### src/rtl/nw_pkg.sv
// rtl/nw_pkg.sv - shared symbol codes, FSM encoding and owner constants for the NW sequence RAMs
package nw_pkg;

    localparam logic [2:0] SYM_G = 3'b001;
    localparam logic [2:0] SYM_C = 3'b110;
    localparam logic [2:0] SYM_A = 3'b100;
    localparam logic [2:0] SYM_T = 3'b011;

    localparam logic OWN_FILL  = 1'b0;
    localparam logic OWN_TRACE = 1'b1;

    typedef enum logic [1:0] {
        ST_IDLE  = 2'd0,
        ST_LOAD  = 2'd1,
        ST_READY = 2'd2
    } state_t;

    function automatic logic is_valid_sym(input logic [2:0] sym);
        return (sym == SYM_G) || (sym == SYM_C) || (sym == SYM_A) || (sym == SYM_T);
    endfunction

endpackage

### src/rtl/seq_ram.sv
// rtl/seq_ram.sv - N x 3 symbol array with synchronous write and registered, enabled read
module seq_ram #(
    parameter int N   = 128,
    parameter int Bit = $clog2(N)
) (
    input  logic           i_clk,
    input  logic           i_rst,
    input  logic           i_we,
    input  logic [Bit-1:0] i_waddr,
    input  logic [2:0]     i_wdata,
    input  logic           i_re,
    input  logic [Bit-1:0] i_raddr,
    output logic [2:0]     o_dout
);

    logic [2:0] r_mem [N];
    logic [2:0] r_dout;

    assign o_dout = r_dout;

    // Array write; contents survive reset on purpose
    always_ff @(posedge i_clk) begin
        if (i_we) begin
            r_mem[i_waddr] <= i_wdata;
        end
    end

    // Registered read port; holds its value when not enabled
    always_ff @(posedge i_clk) begin
        if (i_rst) begin
            r_dout <= 3'b000;
        end else if (i_re) begin
            r_dout <= r_mem[i_raddr];
        end
    end

endmodule

### src/rtl/seq_ram_ctrl.sv
// rtl/seq_ram_ctrl.sv - sequence load FSM, length counter and fill/traceback read arbiter
module seq_ram_ctrl
    import nw_pkg::*;
#(
    parameter int N   = 128,
    parameter int Bit = $clog2(N)
) (
    input  logic           clk,
    input  logic           rst,
    input  logic           ld_start,
    input  logic           ld_valid,
    input  logic [2:0]     ld_sym,
    input  logic           ld_last,
    output logic           ld_ready,
    output logic           ld_err,
    input  logic           fill_req,
    input  logic [Bit-1:0] fill_addr,
    output logic           fill_gnt,
    input  logic           trace_req,
    input  logic [Bit-1:0] trace_addr,
    output logic           trace_gnt,
    output logic [2:0]     dout,
    output logic           dout_valid,
    output logic           dout_owner,
    output logic           dout_oob,
    output logic [Bit:0]   seq_len,
    output logic           seq_loaded
);

    state_t         r_state;
    state_t         w_next;
    logic [Bit:0]   r_seq_len;
    logic           r_loaded;
    logic           r_err;
    logic           r_last;
    logic           r_dvalid;
    logic           r_owner;
    logic           r_oob;

    logic           w_ld_ready;
    logic           w_sym_ok;
    logic           w_accept;
    logic           w_fill_gnt;
    logic           w_trace_gnt;
    logic           w_gnt;
    logic [Bit-1:0] w_rd_addr;
    logic           w_oob;
    logic [2:0]     w_ram_dout;

    assign w_ld_ready = (r_state == ST_LOAD) && (r_seq_len < (Bit+1)'(N));
    assign w_sym_ok   = is_valid_sym(ld_sym);
    // ld_start takes priority: a symbol presented alongside it is dropped
    assign w_accept   = w_ld_ready && ld_valid && !ld_start;
    assign w_gnt      = w_fill_gnt || w_trace_gnt;
    assign w_rd_addr  = w_trace_gnt ? trace_addr : fill_addr;
    assign w_oob      = ({1'b0, w_rd_addr} >= r_seq_len);

    // Next state and round-robin grants; ld_start overrides everything
    always_comb begin
        w_next      = r_state;
        w_fill_gnt  = 1'b0;
        w_trace_gnt = 1'b0;
        if (ld_start) begin
            w_next = ST_LOAD;
        end else begin
            case (r_state)
                ST_IDLE: ;
                ST_LOAD: begin
                    if (w_accept && (ld_last || (w_sym_ok && (r_seq_len == (Bit+1)'(N-1))))) begin
                        w_next = ST_READY;
                    end
                end
                ST_READY: begin
                    w_fill_gnt  = fill_req  && (!trace_req || (r_last == OWN_TRACE));
                    w_trace_gnt = trace_req && (!fill_req  || (r_last == OWN_FILL));
                end
                default: w_next = ST_IDLE;
            endcase
        end
    end

    // State register
    always_ff @(posedge clk) begin
        if (rst) begin
            r_state <= ST_IDLE;
        end else begin
            r_state <= w_next;
        end
    end

    // Length counter, sticky error and loaded flag
    always_ff @(posedge clk) begin
        if (rst || ld_start) begin
            r_seq_len <= '0;
            r_loaded  <= 1'b0;
            r_err     <= 1'b0;
        end else begin
            if (w_accept && w_sym_ok) begin
                r_seq_len <= r_seq_len + (Bit+1)'(1);
            end
            if (w_accept && !w_sym_ok) begin
                r_err <= 1'b1;
            end
            if ((r_state == ST_LOAD) && (w_next == ST_READY)) begin
                r_loaded <= 1'b1;
            end
        end
    end

    // Read-side tags and round-robin pointer; only granted cycles move them
    always_ff @(posedge clk) begin
        if (rst) begin
            r_dvalid <= 1'b0;
            r_owner  <= OWN_FILL;
            r_oob    <= 1'b0;
            r_last   <= OWN_TRACE;
        end else begin
            r_dvalid <= w_gnt;
            if (w_gnt) begin
                r_owner <= w_trace_gnt ? OWN_TRACE : OWN_FILL;
                r_oob   <= w_oob;
                r_last  <= w_trace_gnt ? OWN_TRACE : OWN_FILL;
            end
        end
    end

    seq_ram #(.N(N), .Bit(Bit)) u_ram (
        .i_clk   (clk),
        .i_rst   (rst),
        .i_we    (w_accept && w_sym_ok),
        .i_waddr (r_seq_len[Bit-1:0]),
        .i_wdata (ld_sym),
        .i_re    (w_gnt && !w_oob),
        .i_raddr (w_rd_addr),
        .o_dout  (w_ram_dout)
    );

    assign ld_ready   = w_ld_ready;
    assign ld_err     = r_err;
    assign fill_gnt   = w_fill_gnt;
    assign trace_gnt  = w_trace_gnt;
    assign dout       = r_oob ? 3'b000 : w_ram_dout;
    assign dout_valid = r_dvalid;
    assign dout_owner = r_owner;
    assign dout_oob   = r_oob;
    assign seq_len    = r_seq_len;
    assign seq_loaded = r_loaded;

endmodule

### config.mk
export PLATFORM = ihp-sg13g2
export DESIGN_NAME = seq_ram_ctrl
export DESIGN_NICKNAME = d
export VERILOG_FILES = /design/src/rtl/nw_pkg.sv /design/src/rtl/seq_ram.sv /design/src/rtl/seq_ram_ctrl.sv
export SDC_FILE = /design/constraint.sdc
export NUM_CORES = 1
export LEC_CHECK = 0
export ABC_AREA = 1
export BUFFER_PORTS_ARGS = -buffer_cell sg13g2_buf_2
export CORE_MARGIN = 20
export CORE_UTILIZATION = 44
export DETAILED_ROUTE_END_ITERATION = 10
export SYNTH_ARGS = -nofsm -noshare
export SYNTH_HDL_FRONTEND = slang
export SYNTH_HIERARCHICAL = 1
export SYNTH_SLANG_ARGS = --single-unit
export TNS_END_PERCENT = 50
### constraint.sdc
create_clock -name clk -period 2 [get_ports clk]
set_input_delay 0.1 -clock clk [delete_from_list [all_inputs] [get_ports clk]]
set_output_delay 0.1 -clock clk [all_outputs]
set_load 0.005 [all_outputs]
==> flow_summary.ini, run 1 <==
[logic_synthesis]
synth_area_per_cell_um2 = 15.49
syn_inst = 2477
synth.lib_cells_used.distinct = 29
ys_seq_elements = 403
combinational_family_with_the_most_area_after_synthesis = simple AND/OR/NAND/NOR gates
cell_type_with_the_largest_total_area_after_synthesis = dfrbpq_1
cell_area_after_technology_mapping_um2 = 38360
yosys_warnings = 4
share_of_the_synthesized_area_in_compound_gates_ao_oa_aoi_oai_pct = 12.18
post_synth_xor_area_fraction_pct = 0.03784
yosys-mux-area-fraction_pct = 0
synth.area.top_cells = dfrbpq_1 51%, nand2_1 12%, o21ai_1 10%
synth_ff_type = dfrbpq_1
yosysTopAreaCellShare_pct = 51.47
seq_area_frac_synth_pct = 51.47
simple_gate_portion_of_the_synthesized_area_pct = 27.68

[detailed_routing]
routed_wirelength_mm = 82.58
avgViaCountPerCell = 5.776
detail_route.iter0.violations = 1015
vias = 18140
drtAntennaViolNets = 0
drt-wirelength-per-cell_um = 26.29
drt_drc_violations_left = 0
dr.pass1.iters = 4

[critical_path]
cp_common_cell = nand2_2
setup.worst_path.end_class = flop
cells_traversed_along_the_worst_timing_path = dlygate4sd3_1 > nor3_2 > nand2_2 > nand2_2 > nand2_2 > inv_4 > buf_8 > buf_16 > buf_16 > buf_1 > buf_8 > nor2_1 > nand3b_1 > nand3_1 > nand3_1 > nand3_1 > nand3_1 > nand2_1 > nand2_2 > nand2_2 > nor2b_2 > nor2b_2
criticalPathCategory = input pin to flop
timing.critical_path.arrival_ps = 2200
critical_path.max_stage_delay_ps = 400
worst-path-buf-inv = 7
critPathMaxFanout = 8
worst_path_dominant_cell_family = simple AND/OR/NAND/NOR gates
start_kind = input pin
crit_required_ps = 2170
critical-path-slowest-cell = dlygate4sd3_1

[pwr]
sw_power_uw = 3008
seqPwrFrac_pct = 57.4
switching_share_pct = 15.76
pwr-share-comb_pct = 4.9
cell_internal_pwr_uw = 16080
power.density_cell_area_nw_per_um2 = 416.9
clock_power_share_pct = 37.8
p_leak_uw = 2.749
peakVddDrop_uv = 11210

[cts]
cts.clk_slew.worst_paths_ps = 30
clock_tree.htree_level_count = 3
tritoncts = done
cts.sink_count = 403
clock_latency_reported_for_the_late_side_of_the_worst_skew_pair_ps = 290
cts_max_path_buffers = 3
numCtsBuffers = 60
clock-root-buffer = buf_16

[floorplanning]
rows = 77
num_tap_cells = 0
core_area_um2 = 85780
die_height_um = 335.3
floorplan.io_pins = 43
floorplan.initialDensity_pct = 44.72
floorplan.die_area_um2 = 112400
floorplan.die.width_um = 335.3

[timing]
fin_hold_ws_ps = 103.2
finalSetupViolCount = 3
tightestPinTransition_ps = 379.9
finalHoldViolations = 0
post_route_skew_ps = 6.453
maxClockFrequency_ghz = 0.4932
finalCritPeriodShare_pct = 101.4
rsz0062_at_grt = yes
final-max-slew-violation-count = 0
slew-limit-headroom_pct = 84.85
final.min_clock_period_ps = 2028
number_of_max_fanout_violations_in_the_final_report = 0
finalWorstSetupSlack_ps = -27.59

[cells_and_area]
commonest_cells_after_routing_fill_and_taps_aside = 623 x nand2_1, 430 x o21ai_1, 403 x tiehi, 401 x dfrbpq_1, 246 x nand3_1
drive_gt1_share_pct = 12.38
final_net_count = 3161
area_of_all_placed_cells_without_fillers_um2 = 45790
antennaDiodeCount = 0
layout.cells.most_common = nand2_1
final_non_filler_cell_total = 3141
flow.area_growth_from_synthesis_pct = 19.37

[outcome]
violations = negative setup slack
status = finished, violations left

[run]
cap_viol_max_count = 0

[min_path]
hold_path_class = input pin to flop

[placement]
port_buf_inserts = 42
dp.cells = 3066
post-dp-hpwl_mm = 62.79
placed_area_um2 = 42320
routabilityCongestion = 0.4743

[global_routing]
gr-usage-all-layers_pct = 9.457
via_count_of_the_first_global_routing_pass = 18080
globalRouteOverflowTotal = 0
maximum_number_of_pins_on_one_net_before_global_route_repair = 9
grt_antenna_before_repair = 0
global_route_wire_length_before_repair_mm = 125.8
cells by family (layout without fill, tap and decap cells):
| kind of cell | after synthesis | count (layout) |
|---|---|---|
| flops | 403 | 403 |
| buf+inv | 290 | 553 |
| simple gates | 1270 | 1270 |
| xor+xnor | 1 | 1 |
| compound gates | 511 | 511 |
| other cells | 2 | 403 |
path summary, 6_finish.rpt:
check | from | endpoint | slack, ps | depth (start not counted)
hold / removal | ld_last | r_state[1] | 100 | 4
hold reg to reg | u_ram/r_mem[5][0] | u_ram/r_mem[5][0] | 290 | 2
setup reg to reg | r_state[1] | u_ram/o_dout[2] | 10 | 22
setup / recovery | ld_start | u_ram/o_dout[2] | -30 | 22
metrics by stage:
| step | utilization (%) | power [uW] | setup slack (ps) | TNS [ps] |
|---|---|---|---|---|
| after floorplan | - | 11650 | 400.2 | 0 |
| after global placement | 49.31 | 11890 | -87.75 | -176.4 |
| after detailed placement | 49.34 | 11900 | -486.3 | -1413 |
| after CTS | 53.04 | 19100 | 7.436 | 0 |
| after global routing | 53.38 | 19510 | -146.5 | -404.9 |
| final | 53.38 | 19090 | -27.59 | -47.63 |
cell type report:
| type | instances | area [um2] |
|---|---|---|
| sequential | 403 | 19750 |
| inverter | 124 | 716.7 |
| fill | 4816 | 39990 |
| timing repair buffer | 363 | 4048 |
| tie | 403 | 2925 |
| clock buffer | 66 | 2994 |
| multi-input combinational | 1782 | 15360 |
cells in the mapped netlist (all sizes together) (3+ instances only):
| master | count |
|---|---|
| nand2 | 742 |
| o21ai | 430 |
| dfrbpq | 403 |
| nand3 | 246 |
| buf | 166 |
| inv | 124 |
| nand2b | 112 |
| nor2 | 84 |
| a21oi | 76 |
| nand3b | 42 |
| nor3 | 31 |
| nor2b | 11 |
| a21o | 3 |
repair_timing:
item                       CTS  global route
setup endpoints to repair    3            17
pin swaps                   14            27
gates resized for setup     24            31
hold buffers                 3             0
setup buffers                2             5
hold endpoints to repair     3             0
metal layers:
metal	wire length [um]	track usage [%]	up-vias
Metal3	36500	15.35	419
Metal2	43430	23.07	8349
Metal5	13	0	-
Metal4	2637	0.1893	3
Metal1	-	-	9371
power by group through the flow:
stage	sequential, uW	clock (uW)	combinational, uW
6_report	11000	7210	928
2_1_floorplan	11000	0	611
5_1_grt	10900	7540	1020
3_5_place_dp	11000	0	862
4_1_cts	10900	7270	883
3_3_place_gp	11000	0	853
sequential cells by signal (all words and copies together) (netlist names):
name and flops:
dout_oob 1, dout_owner 1, dout_valid 1, ld_err 1, r_last 1, r_state 2, seq_len 8, seq_loaded 1
u_ram/o_dout 3, u_ram/r_mem 384
worst register-to-register path, stage by stage, from the launching register on:
cell and delay, ps:
dfrbpq_2 190, inv_4 30, nor3_2 120, nand2_2 110, nand2_2 50, nand2_2 90, inv_4 50, buf_8 80
buf_16 70, buf_16 80, buf_1 90, buf_8 80, nor2_1 30, nand3b_1 100, nand3_1 60, nand3_1 200
nand3_1 100, nand3_1 100, nand2_1 60, nand2_2 50, nand2_2 40, nor2b_2 40, nor2b_2 40
(Power assumes the default switching activity.)
==> run 2: changes to the inputs <==
--- a/config.mk
+++ b/config.mk
@@ -8,8 +8,9 @@
 export ABC_AREA = 1
 export BUFFER_PORTS_ARGS = -buffer_cell sg13g2_buf_2
 export CORE_MARGIN = 20
-export CORE_UTILIZATION = 44
+export CORE_UTILIZATION = 60
 export DETAILED_ROUTE_END_ITERATION = 10
+export PLACE_DENSITY = 0.8
 export SYNTH_ARGS = -nofsm -noshare
 export SYNTH_HDL_FRONTEND = slang
 export SYNTH_HIERARCHICAL = 1
==> run 2 against run 1 <==
Effect of this change: the flow now finishes without violations; clock skew up 4.8 ps; die area down 24%; clock-buffer cell count unchanged; hold slack worse by 48 ps; setup slack better by 48 ps; fmax up 2.4%; clock power down 5.5%; non-clock buffer count down 10; design area down 1.3%; final cell count down 0.32%; first-iteration DRC count up 17%; critical endpoint unchanged; largest cell class unchanged.
==> flow_summary.ini, run 2 (synthesized netlist as in run 1, its figures left out) <==
[cells_and_area]
largest_register_ffs = 384
layout.cells.most_common = nand2_1
flow.area_growth_from_synthesis_pct = 17.84
drive_gt1_share_pct = 11.95
final_non_filler_cell_total = 3131
final_core_utilization_pct = 71.76
commonest_cells_after_routing_fill_and_taps_aside = 627 x nand2_1, 430 x o21ai_1, 403 x tiehi, 402 x dfrbpq_1, 246 x nand3_1
largest-register = u_ram/r_mem
final_net_count = 3151
antennaDiodeCount = 0

[cts]
cts.clk_slew.worst_paths_ps = 30
numCtsBuffers = 60
tritoncts = done
clock-root-buffer = buf_8
cts.sink_count = 403
clock_tree.htree_level_count = 3
clock_latency_reported_for_the_late_side_of_the_worst_skew_pair_ps = 350
cts_max_path_buffers = 3

[global_routing]
global_route_wire_length_before_repair_mm = 123.1
gr-usage-all-layers_pct = 12.10
globalRouteOverflowTotal = 0
maximum_number_of_pins_on_one_net_before_global_route_repair = 9
via_count_of_the_first_global_routing_pass = 17840
grt_antenna_before_repair = 0

[timing]
tightestPinTransition_ps = 454.7
final.min_clock_period_ps = 1980
finalWorstSetupSlack_ps = 20.06
finalCritPeriodShare_pct = 99.00
final-max-slew-violation-count = 0
finalHoldViolations = 0
maxClockFrequency_ghz = 0.5051
number_of_max_fanout_violations_in_the_final_report = 0
slew-limit-headroom_pct = 81.86
finalSetupViolCount = 0
post_route_skew_ps = 11.23
rsz0062_at_grt = yes

[critical_path]
critPathMaxFanout = 7
setup_slack_reg_to_reg_ps = 20
cp_common_cell = nand3_1
crit_required_ps = 2230
critical-path-slowest-cell = dlygate4sd3_1
reg2reg_depth = 18
criticalPathCategory = input pin to flop
rr_startpoint = r_state[0]
setup.worst_path.end_class = flop
crit-reg2reg-capture = u_ram/o_dout[2]
timing.critical_path.arrival_ps = 2210
start_kind = input pin
cells_traversed_along_the_worst_timing_path = dlygate4sd3_1 > buf_2 > nor3_2 > nand2_2 > buf_1 > nand2_1 > nand2_2 > buf_8 > buf_1 > nand2b_1 > nand3b_1 > nand3_1 > nand3_1 > nand3_1 > nand3_1 > nand2_2 > nand2_1 > nand2_1 > nor2b_2 > nor2b_2
critical_path.max_stage_delay_ps = 360

[detailed_routing]
routed_wirelength_mm = 80.52
vias = 18870
drtAntennaViolNets = 0
dr.pass1.iters = 5
detail_route.iter0.violations = 1190
drt_drc_violations_left = 0
drt-wirelength-per-cell_um = 25.72
avgViaCountPerCell = 6.027

[floorplanning]
floorplan.io_pins = 43
floorplan.initialDensity_pct = 60.90
floorplan.die_area_um2 = 85760
die_height_um = 292.9
core_area_um2 = 62990
num_tap_cells = 0
floorplan.die.width_um = 292.9
rows = 66

[min_path]
worstHoldPathCells = 4
hold_path_class = input pin to flop
endpoint_worst_hold = r_last
hold_start = fill_req

[placement]
port_buf_inserts = 42
post-dp-hpwl_mm = 60.33
dp_slack_ps = -146.0
routabilityCongestion = 0.4840
dp.cells = 3055

[pwr]
p_leak_uw = 1.393
peakVddDrop_uv = 21350
power.density_cell_area_nw_per_um2 = 412.4

[outcome]
status = finished clean

[run]
cap_viol_max_count = 0
==> run 2: cell types whose count changed in the layout (fill, tap and decap cells not counted), sizes merged <==
cell	delta
buf	-10
==> run 2: worst max path at each step <==
stage               cells after the start       start  slack, ps         endpoint
floorplan                              19  r_state[1]        400  u_ram/o_dout[0]
global placement                       18  r_state[1]        -20  u_ram/o_dout[2]
detailed placement                     21  r_state[1]       -150  u_ram/o_dout[1]
CTS                                    17  r_state[1]          9  u_ram/o_dout[1]
global route                           20  r_state[1]        -90  u_ram/o_dout[2]
finish                                 20    ld_start         20  u_ram/o_dout[2]
==> run 2: report_power, final <==
| group | switching, uW | internal (uW) |
|---|---|---|
| sequential | 6.81 | 10900 |
| clock | 2370 | 4440 |
| combinational | 576 | 314 |
| total | 2950 | 15700 |
==> run 2: through the flow <==
stage / cell area (um2) / setup TNS [ps] / hold WS [ps] / power (uW)
CTS: 45000 / 0 / 23.74 / 18610
global placement: 42070 / -23.11 / 275.0 / 11850
detailed placement: 42070 / -305.9 / 278.8 / 11860
global route: 45200 / -338.6 / 24.09 / 19000
finish: 45200 / 0 / 55.01 / 18640
floorplan: 41270 / 0 / 152.7 / 11650
==> run 2: critical path, delay by kind of cell <==
family | cells | cell delay (ps)
buffers and inverters | 5 | 820
AND/OR/NAND/NOR | 15 | 1320
==> run 2: cell type report <==
cell class	count	area (um2)
Clock buffer	66	2798
Fill cell	2825	17790
Timing Repair Buffer	353	3669
Sequential cell	403	19740
Tie cell	403	2925
Multi-Input combinational cell	1782	15350
Inverter	124	713.1
==> run 2: metal layers <==
| layer | wire, um | up-vias | track usage, % |
|---|---|---|---|
| Metal2 | 41400 | 8575 | 31.05 |
| Metal5 | 124 | - | 0 |
| Metal4 | 5978 | 18 | 0.7247 |
| Metal1 | - | 9367 | - |
| Metal3 | 33020 | 910 | 18.08 |
==> run 2: timing repair <==
item                       CTS  global route
hold endpoints to repair     3             0
setup buffers                4             3
pin swaps                    9            11
hold buffers                 3             0
setup endpoints to repair    3            55
resized for setup           13            29
